### src/rtl/cordic_pkg.sv
// Shared constants for the rotation and vectoring CORDIC blocks.
// Angles are binary: 2^(ANGLE_W-1) LSB = 180 deg, wrapping naturally.
package cordic_pkg;

  localparam int unsigned ANGLE_W    = 24;
  localparam int unsigned K_Q16      = 39797;    // 0.607253 in Q16, inverse CORDIC gain
  localparam int unsigned ANGLE_90   = 4194304;  // 2^22
  localparam int unsigned ANGLE_180  = 8388608;  // 2^23
  localparam int unsigned ATAN_N     = 22;       // enough entries for ITER up to ANGLE_W-2
  localparam int unsigned ATAN_IDX_W = 5;

  typedef enum logic [1:0] {
    StIdle,
    StLoad,
    StRot,
    StDone
  } crd_state_e;

  // round(atan(2^-i) / pi * 2^23)
  localparam logic [ANGLE_W-1:0] ATAN_TABLE [ATAN_N] = '{
    24'd2097152, 24'd1238021, 24'd654136, 24'd332050,
    24'd166669,  24'd83416,   24'd41718,  24'd20860,
    24'd10430,   24'd5215,    24'd2608,   24'd1304,
    24'd652,     24'd326,     24'd163,    24'd81,
    24'd41,      24'd20,      24'd10,     24'd5,
    24'd3,       24'd1
  };

endpackage

### src/rtl/cordic_rotate_if.sv
// Start/done handshake and operand/result bundle for the rotation CORDIC.
interface cordic_rotate_if #(
  parameter int unsigned DATA_W = 24
);

  logic                     crd_start;
  logic signed [DATA_W-1:0] crd_magnitude;
  logic signed [DATA_W-1:0] crd_angle;
  logic                     crd_busy;
  logic                     crd_done;
  logic signed [DATA_W-1:0] crd_x;
  logic signed [DATA_W-1:0] crd_y;

  modport master (
    output crd_start, crd_magnitude, crd_angle,
    input  crd_busy, crd_done, crd_x, crd_y
  );

  modport slave (
    input  crd_start, crd_magnitude, crd_angle,
    output crd_busy, crd_done, crd_x, crd_y
  );

endinterface

### src/rtl/cordic_atan_rom.sv
// Combinational arctangent lookup shared by the CORDIC blocks.
module cordic_atan_rom
  import cordic_pkg::*;
(
  input  logic [ATAN_IDX_W-1:0] i_idx,
  output logic [ANGLE_W-1:0]    o_atan
);

  // Indices past the end of the table read as zero.
  always_comb begin
    o_atan = '0;
    if (i_idx < ATAN_IDX_W'(ATAN_N)) begin
      o_atan = ATAN_TABLE[i_idx];
    end
  end

endmodule

### src/rtl/cordic_rotate.sv
// Iterative rotation-mode CORDIC: (magnitude, angle) -> (x, y), one micro-step per clock.
module cordic_rotate
  import cordic_pkg::*;
#(
  parameter int unsigned DATA_W = 24,
  parameter int unsigned ITER   = 16,
  parameter int unsigned GUARD  = 2
) (
  input  logic           clk,
  input  logic           rst_n,
  cordic_rotate_if.slave crd
);

  localparam int unsigned DW = DATA_W + GUARD;  // x/y datapath width
  localparam int unsigned PW = DATA_W + 17;     // magnitude * K_Q16 + rounding
  localparam int unsigned IW = ATAN_IDX_W;

  localparam logic [DATA_W-1:0] Ang90   = {2'b01, {(DATA_W-2){1'b0}}};
  localparam logic [DATA_W-1:0] AngM90  = {2'b11, {(DATA_W-2){1'b0}}};
  localparam logic [DATA_W-1:0] Ang180  = {1'b1, {(DATA_W-1){1'b0}}};
  localparam logic [DATA_W-1:0] SatMax  = {1'b0, {(DATA_W-1){1'b1}}};
  localparam logic [DATA_W-1:0] SatMin  = {1'b1, {(DATA_W-1){1'b0}}};
  localparam logic [IW-1:0]     IterEnd = IW'(ITER - 1);

  crd_state_e r_state, w_state_nx;

  logic        [DATA_W-1:0] r_mag;
  logic signed [DATA_W-1:0] r_ang;
  logic signed [DW-1:0]     r_x, r_y;
  logic signed [DATA_W-1:0] r_z;
  logic        [IW-1:0]     r_iter;
  logic signed [DATA_W-1:0] r_xo, r_yo;

  logic        [PW-1:0]     w_prod;
  logic        [DW-1:0]     w_m;
  logic                     w_fold;
  logic                     w_last;
  logic                     w_d_pos;
  logic signed [DW-1:0]     w_xsh, w_ysh;
  logic signed [DW-1:0]     w_x_nx, w_y_nx;
  logic signed [DATA_W-1:0] w_z_nx;
  logic        [ANGLE_W-1:0] w_rom;
  logic signed [DATA_W-1:0] w_atan;

  // Clamp the widened datapath back to the output width.
  function automatic logic signed [DATA_W-1:0] sat(input logic signed [DW-1:0] v);
    logic signed [DW-1:0] lo;
    logic signed [DW-1:0] hi;
    lo = DW'($signed(SatMin));
    hi = DW'($signed(SatMax));
    if (v > hi) begin
      sat = $signed(SatMax);
    end else if (v < lo) begin
      sat = $signed(SatMin);
    end else begin
      sat = v[DATA_W-1:0];
    end
  endfunction

  cordic_atan_rom u_atan_rom (
    .i_idx  (r_iter),
    .o_atan (w_rom)
  );

  // The table is in ANGLE_W-bit binary angle; rescale when DATA_W differs.
  if (DATA_W >= ANGLE_W) begin : g_atan_up
    assign w_atan = DATA_W'(w_rom) << (DATA_W - ANGLE_W);
  end else begin : g_atan_dn
    assign w_atan = DATA_W'(w_rom >> (ANGLE_W - DATA_W));
  end

  // Gain pre-compensation, quadrant fold and one micro-rotation step.
  always_comb begin
    w_prod  = PW'(r_mag) * PW'(K_Q16) + PW'(32768);
    w_m     = DW'(w_prod >> 16);
    w_fold  = (r_ang > $signed(Ang90)) || (r_ang < $signed(AngM90));
    w_last  = (r_iter == IterEnd);
    w_d_pos = ~r_z[DATA_W-1];
    w_xsh   = r_x >>> r_iter;
    w_ysh   = r_y >>> r_iter;
    if (w_d_pos) begin
      w_x_nx = r_x - w_ysh;
      w_y_nx = r_y + w_xsh;
      w_z_nx = r_z - w_atan;
    end else begin
      w_x_nx = r_x + w_ysh;
      w_y_nx = r_y - w_xsh;
      w_z_nx = r_z + w_atan;
    end
  end

  // State register.
  always_ff @(posedge clk or negedge rst_n) begin
    if (!rst_n) begin
      r_state <= StIdle;
    end else begin
      r_state <= w_state_nx;
    end
  end

  // Next-state: start is only honoured in idle.
  always_comb begin
    w_state_nx = r_state;
    unique case (r_state)
      StIdle:  if (crd.crd_start) w_state_nx = StLoad;
      StLoad:  w_state_nx = StRot;
      StRot:   if (w_last) w_state_nx = StDone;
      StDone:  w_state_nx = StIdle;
      default: w_state_nx = StIdle;
    endcase
  end

  // Operand capture, iteration datapath and result registers.
  always_ff @(posedge clk or negedge rst_n) begin
    if (!rst_n) begin
      r_mag  <= '0;
      r_ang  <= '0;
      r_x    <= '0;
      r_y    <= '0;
      r_z    <= '0;
      r_iter <= '0;
      r_xo   <= '0;
      r_yo   <= '0;
    end else begin
      unique case (r_state)
        StIdle: begin
          if (crd.crd_start) begin
            r_mag <= crd.crd_magnitude;
            r_ang <= crd.crd_angle;
          end
        end
        StLoad: begin
          // Outside +/-90 deg: start from the opposite half-plane.
          r_x    <= w_fold ? -$signed(w_m) : $signed(w_m);
          r_y    <= '0;
          r_z    <= w_fold ? r_ang + Ang180 : r_ang;
          r_iter <= '0;
        end
        StRot: begin
          r_x    <= w_x_nx;
          r_y    <= w_y_nx;
          r_z    <= w_z_nx;
          r_iter <= r_iter + IW'(1);
          // Results land as DONE is entered so they are valid with the pulse.
          if (w_last) begin
            r_xo <= sat(w_x_nx);
            r_yo <= sat(w_y_nx);
          end
        end
        default: ;
      endcase
    end
  end

  // Status decoded straight from state.
  assign crd.crd_busy = (r_state != StIdle);
  assign crd.crd_done = (r_state == StDone);
  assign crd.crd_x    = r_xo;
  assign crd.crd_y    = r_yo;

endmodule
### src/flat_wrapper.sv
// flat-port wrapper written by rule: the top's interface ports become plain ports
module cordic_rotate_flat import cordic_pkg::*;
#(
  parameter int unsigned DATA_W = 24,
  parameter int unsigned ITER   = 16,
  parameter int unsigned GUARD  = 2
)
  (clk, rst_n, crd_crd_start, crd_crd_magnitude, crd_crd_angle, crd_crd_busy, crd_crd_done, crd_crd_x, crd_crd_y);
  cordic_rotate_if #(.DATA_W(DATA_W)) crd_i ();
  input  logic clk;
  input  logic rst_n;
  input wire logic [$bits(crd_i.crd_start)-1:0] crd_crd_start;
  input wire logic [$bits(crd_i.crd_magnitude)-1:0] crd_crd_magnitude;
  input wire logic [$bits(crd_i.crd_angle)-1:0] crd_crd_angle;
  output wire logic [$bits(crd_i.crd_busy)-1:0] crd_crd_busy;
  output wire logic [$bits(crd_i.crd_done)-1:0] crd_crd_done;
  output wire logic [$bits(crd_i.crd_x)-1:0] crd_crd_x;
  output wire logic [$bits(crd_i.crd_y)-1:0] crd_crd_y;
  assign crd_i.crd_start = crd_crd_start;
  assign crd_i.crd_magnitude = crd_crd_magnitude;
  assign crd_i.crd_angle = crd_crd_angle;
  assign crd_crd_busy = crd_i.crd_busy;
  assign crd_crd_done = crd_i.crd_done;
  assign crd_crd_x = crd_i.crd_x;
  assign crd_crd_y = crd_i.crd_y;
  cordic_rotate #(.DATA_W(DATA_W), .ITER(ITER), .GUARD(GUARD)) u_core (.clk(clk), .rst_n(rst_n), .crd(crd_i));
endmodule
### config.mk
export PLATFORM = asap7
export DESIGN_NAME = cordic_rotate_flat
export DESIGN_NICKNAME = d
export VERILOG_FILES = /design/src/rtl/cordic_pkg.sv /design/src/rtl/cordic_rotate_if.sv /design/src/rtl/cordic_atan_rom.sv /design/src/rtl/cordic_rotate.sv /design/src/flat_wrapper.sv
export SDC_FILE = /design/constraint.sdc
export NUM_CORES = 1
export LEC_CHECK = 0
export BUFFER_PORTS_ARGS = -buffer_cell BUFx4_ASAP7_75t_R
export CAP_MARGIN = 25
export CELL_PAD_IN_SITES_DETAIL_PLACEMENT = 1
export CELL_PAD_IN_SITES_GLOBAL_PLACEMENT = 1
export CORE_MARGIN = 2
export CORE_UTILIZATION = 28
export CORNER = WC
export DETAILED_ROUTE_END_ITERATION = 10
export PLACE_DENSITY = 0.62
export REMOVE_ABC_BUFFERS = 1
export SLEW_MARGIN = 20
export SYNTH_ARGS = -nofsm -noshare
export SYNTH_HDL_FRONTEND = slang
export SYNTH_SLANG_ARGS = --single-unit
### constraint.sdc
# times in ps, capacitances in fF
create_clock -name clk -period 5020 [get_ports clk]
set_input_delay 251 -clock clk [delete_from_list [all_inputs] [get_ports clk]]
set_output_delay 251 -clock clk [all_outputs]
set_load 5 [all_outputs]
==> flow_summary_export.csv <==
group,metric,value,unit
status,run_status,"completed",
clock_network,tritoncts,"done",
layout,finish.net_count,3798,
sta,fin_crit,1851,ps
placed_design,dp.final_hpwl,8810,um
global_routing,pin_count_of_the_biggest_net_entering_global_routing,80,
sta,finalHoldViolCount,0,
logic_synthesis,synth.top_cell.area_share,0.159,
layout,antenna-diode-count,0,
clock_network,h-tree-depth,4,
die,core.rowCount,143,
min_path,hold_class,"register to register",
die,floorplan.die_area,1850,um2
clock_network,clkTransAtPathRegs,24,ps
route,m2Wirelength,4800,um
die,dieWidth,43.0,um
clock_network,cts_resized,0,
sta,report.final.setup_viol,0,
clock_network,worstSkewPairLatency,133,ps
setup_path,critical_path.endpoint_type,"register",
clock_network,tritoncts.num_buffers,17,
setup_path,data_required_time_of_the_worst_path,5112,ps
layout,drive_gt1_frac,0.400,
clock_network,cts.hold.buffers_added,0,
logic_synthesis,postSynthAreaPerCell,0.122,um2
global_routing,global_route_wire_length_before_repair,17000,um
placed_design,place_worst_setup_slack,3107,ps
global_routing,first_global_vias,29200,
sta,grt_setup_unrepaired,"no",
route,detail_route.drc_violations,0,
route,route.detailed.vias_per_inst,8.19,
logic_synthesis,yosys.cell_count.top_type,"INVx1_ASAP7_75t_R",
logic_synthesis,netlist-cell-type-count,49,
logic_synthesis,synth_async_sr_flop_share,1.00,
die,die_y,43.0,um
logic_synthesis,proportion_of_synthesized_chip_area_in_sequential_cells,0.159,
placed_design,buffer_ports.inserted,100,
die,design.portCount,101,
logic_synthesis,yosys_warnings,1,
sta,fmax,540,MHz
placed_design,dpl-instance-area,440,um2
route,length_of_routed_m4_wiring,737,um
clock_network,setup_repair_bufs_after_cts,0,
placed_design,gpl.final_weighted_congestion,0.591,
die,initial_utilization,0.283,
setup_path,crit_type,"register to register",
route,drt-pass1-iter-count,5,
sta,timing.slew.headroom,0.239,
sta,worstMarginPinSlew,244,ps
setup_path,timing.critical_path.fanout_max,14,
logic_synthesis,synth.ff_latch_count,179,
clock_network,cts_num_sinks,179,
layout,area_growth_syn_to_layout,5.22,%
sta,finalClockSkew,15.6,ps
route,detail_route.wl_per_cell,2.86,um
route,num_vias,32400,
clock_network,clockRootBuffer,"BUFx8_ASAP7_75t_R",
logic_synthesis,yosys-top-cells-count,"331 x INVx1_ASAP7_75t_R, 276 x AO21x1_ASAP7_75t_R, 244 x XNOR2x2_ASAP7_75t_R",
job,timing.max_cap.violations,0,
setup_path,critPathLaunchType,"register",
global_routing,grt_overall_usage,0.0720,
route,totalWireLength,11300,um
route,detailedRoute.firstIterationViolations,848,
layout,final_area,448,um2
logic_synthesis,post_synth_instance_area,426,um2
layout,nFillCells,8220,
sta,final.setup.tns,0,ps
clock_network,ctsLongestPathBuffers,2,
setup_path,arrival,1943,ps
logic_synthesis,netlist_top_cells_area,"DFFASRHQNx1_ASAP7_75t_R 16%, XNOR2x2_ASAP7_75t_R 9.2%, FAx1_ASAP7_75t_R 7.5%, AO21x1_ASAP7_75t_R 5.7%, OA211x2_ASAP7_75t_R 5.3%",
sta,maxSlewViolCount,0,
global_routing,grt.overflow.total,0,
die,coreArea,1500,um2
logic_synthesis,ys_dominant_reg_cell,"DFFASRHQNx1_ASAP7_75t_R",
sta,ratio_of_final_minimum_period_to_clock_period,0.369,
logic_synthesis,synthCells,3486,
route,detail-route-antenna-nets,0,
logic_synthesis,synth_largest_area_cell,"DFFASRHQNx1_ASAP7_75t_R",
sta,finalWorstSetupSlack,3169,ps
route,wl_m3,5620,um
## sequential cells by signal (all words and copies together), names as in the netlist
name	count
u_core.r_mag	24
u_core.crd.crd_x	24
u_core.r_x	26
u_core.r_ang	24
u_core.r_iter	5
u_core.crd.crd_y	24
u_core.r_z	24
u_core.r_state	2
u_core.r_y	26
## critical path, stage by stage, from the launching register on
cell and delay [ps]:
DFFASRHQNx1_ASAP7_75t_R 84, BUFx2_ASAP7_75t_R 68, INVx1_ASAP7_75t_R 95, FAx1_ASAP7_75t_R 121
FAx1_ASAP7_75t_R 112, FAx1_ASAP7_75t_R 104, INVx1_ASAP7_75t_R 30, FAx1_ASAP7_75t_R 62
INVx1_ASAP7_75t_R 30, FAx1_ASAP7_75t_R 66, INVx1_ASAP7_75t_R 27, FAx1_ASAP7_75t_R 172
MAJx2_ASAP7_75t_R 77, MAJx2_ASAP7_75t_R 43, AO21x1_ASAP7_75t_R 34, AND3x1_ASAP7_75t_R 38
OA21x2_ASAP7_75t_R 46, XOR2x2_ASAP7_75t_R 55, AND4x1_ASAP7_75t_R 68, AND5x1_ASAP7_75t_R 75
AND5x1_ASAP7_75t_R 85, AND5x1_ASAP7_75t_R 82, AND5x1_ASAP7_75t_R 79, AO21x1_ASAP7_75t_R 38
XNOR2x2_ASAP7_75t_R 55, NAND2x1_ASAP7_75t_R 17, OA211x2_ASAP7_75t_R 43
## layer usage
layer | track usage | part of all wire | up-vias
M3 | 0.148 | 0.50 | 1407
M6 | 0 | 0 | 0
M5 | 0.00924 | 0.014 | 0
M2 | 0.175 | 0.42 | 19100
M7 | 0 | 0 | -
M4 | 0.0158 | 0.065 | 117
M1 | - | - | 11800
## cell usage in the layout, fill, tap and decap left out, types with 16 or more instances in the layout
master                   synthesis  routed
INVx1_ASAP7_75t_R              331     322
AO21x1_ASAP7_75t_R             276     276
XNOR2x2_ASAP7_75t_R            244     244
NAND2x1_ASAP7_75t_R            217     217
AND2x2_ASAP7_75t_R             197     197
OA211x2_ASAP7_75t_R            194     194
DFFASRHQNx1_ASAP7_75t_R        179     179
TIEHIx1_ASAP7_75t_R              1     179
NOR2x1_ASAP7_75t_R             168     168
OR3x1_ASAP7_75t_R              162     162
OA21x2_ASAP7_75t_R             162     162
FAx1_ASAP7_75t_R               157     157
OR2x2_ASAP7_75t_R              142     142
XOR2x2_ASAP7_75t_R             101     101
BUFx4_ASAP7_75t_R                0      99
AND3x1_ASAP7_75t_R              81      81
MAJx2_ASAP7_75t_R               73      73
AOI21x1_ASAP7_75t_R             66      66
AO22x1_ASAP7_75t_R              53      53
AO221x1_ASAP7_75t_R             50      50
BUFx2_ASAP7_75t_R              227      41
NOR3x1_ASAP7_75t_R              40      40
OAI21x1_ASAP7_75t_R             39      39
OR4x1_ASAP7_75t_R               36      36
OA31x2_ASAP7_75t_R              32      32
OA22x2_ASAP7_75t_R              32      32
AO32x1_ASAP7_75t_R              27      27
AND4x1_ASAP7_75t_R              24      24
OAI22x1_ASAP7_75t_R             22      22
BUFx16f_ASAP7_75t_R              0      16
## layout make-up
| cell class | instances | area (um2) | share of cell area |
|---|---|---|---|
| multi-input combinational | 2718 | 324 | 0.722 |
| tap | 358 | 10.4 | 0.0233 |
| timing repair buffer | 164 | 15.8 | 0.0353 |
| inverter | 331 | 14.7 | 0.0327 |
| clock inverter | 14 | 2.46 | 0.00550 |
| sequential | 179 | 67.9 | 0.151 |
| tie | 179 | 7.83 | 0.0175 |
| clock buffer | 18 | 5.51 | 0.0123 |
## per-stage QoR
step	utilization	hold WS, ps	instances
2_1_floorplan	-	80.7	3407
3_3_place_gp	0.293	85.1	3927
3_5_place_dp	0.293	87.1	3927
4_1_cts	0.298	87.0	3959
5_1_grt	0.298	90.9	3961
6_report	0.298	86.0	3961
## cell families after synthesis
kind of cell	Yosys count	share of synthesized area
xor+xnor	346	0.130
simple gates	1102	0.239
buf+inv	588	0.0809
fa+ha+maj	230	0.0978
compound gates	1040	0.292
flops	179	0.159
other cells	1	0.000103
## final timing paths
check / to / slack, ps / from / cells after the start
setup / recovery: u_core.r_x[22] / 3169 / u_core.r_mag[7] / 26
hold / removal: u_core.crd.crd_x[13] / 86 / u_core.crd.crd_x[13] / 1
setup reg to reg: u_core.r_x[22] / 3169 / u_core.r_mag[7] / 26
hold reg to reg: u_core.crd.crd_x[13] / 86 / u_core.crd.crd_x[13] / 1
max in group asynchronous: u_core.r_x[21] / 4580 / rst_n / 3
min in group asynchronous: u_core.r_mag[0] / 136 / rst_n / 1
Power is not shown: default switching activity piles up to over one toggle a cycle in this logic, so the estimate is an artifact.
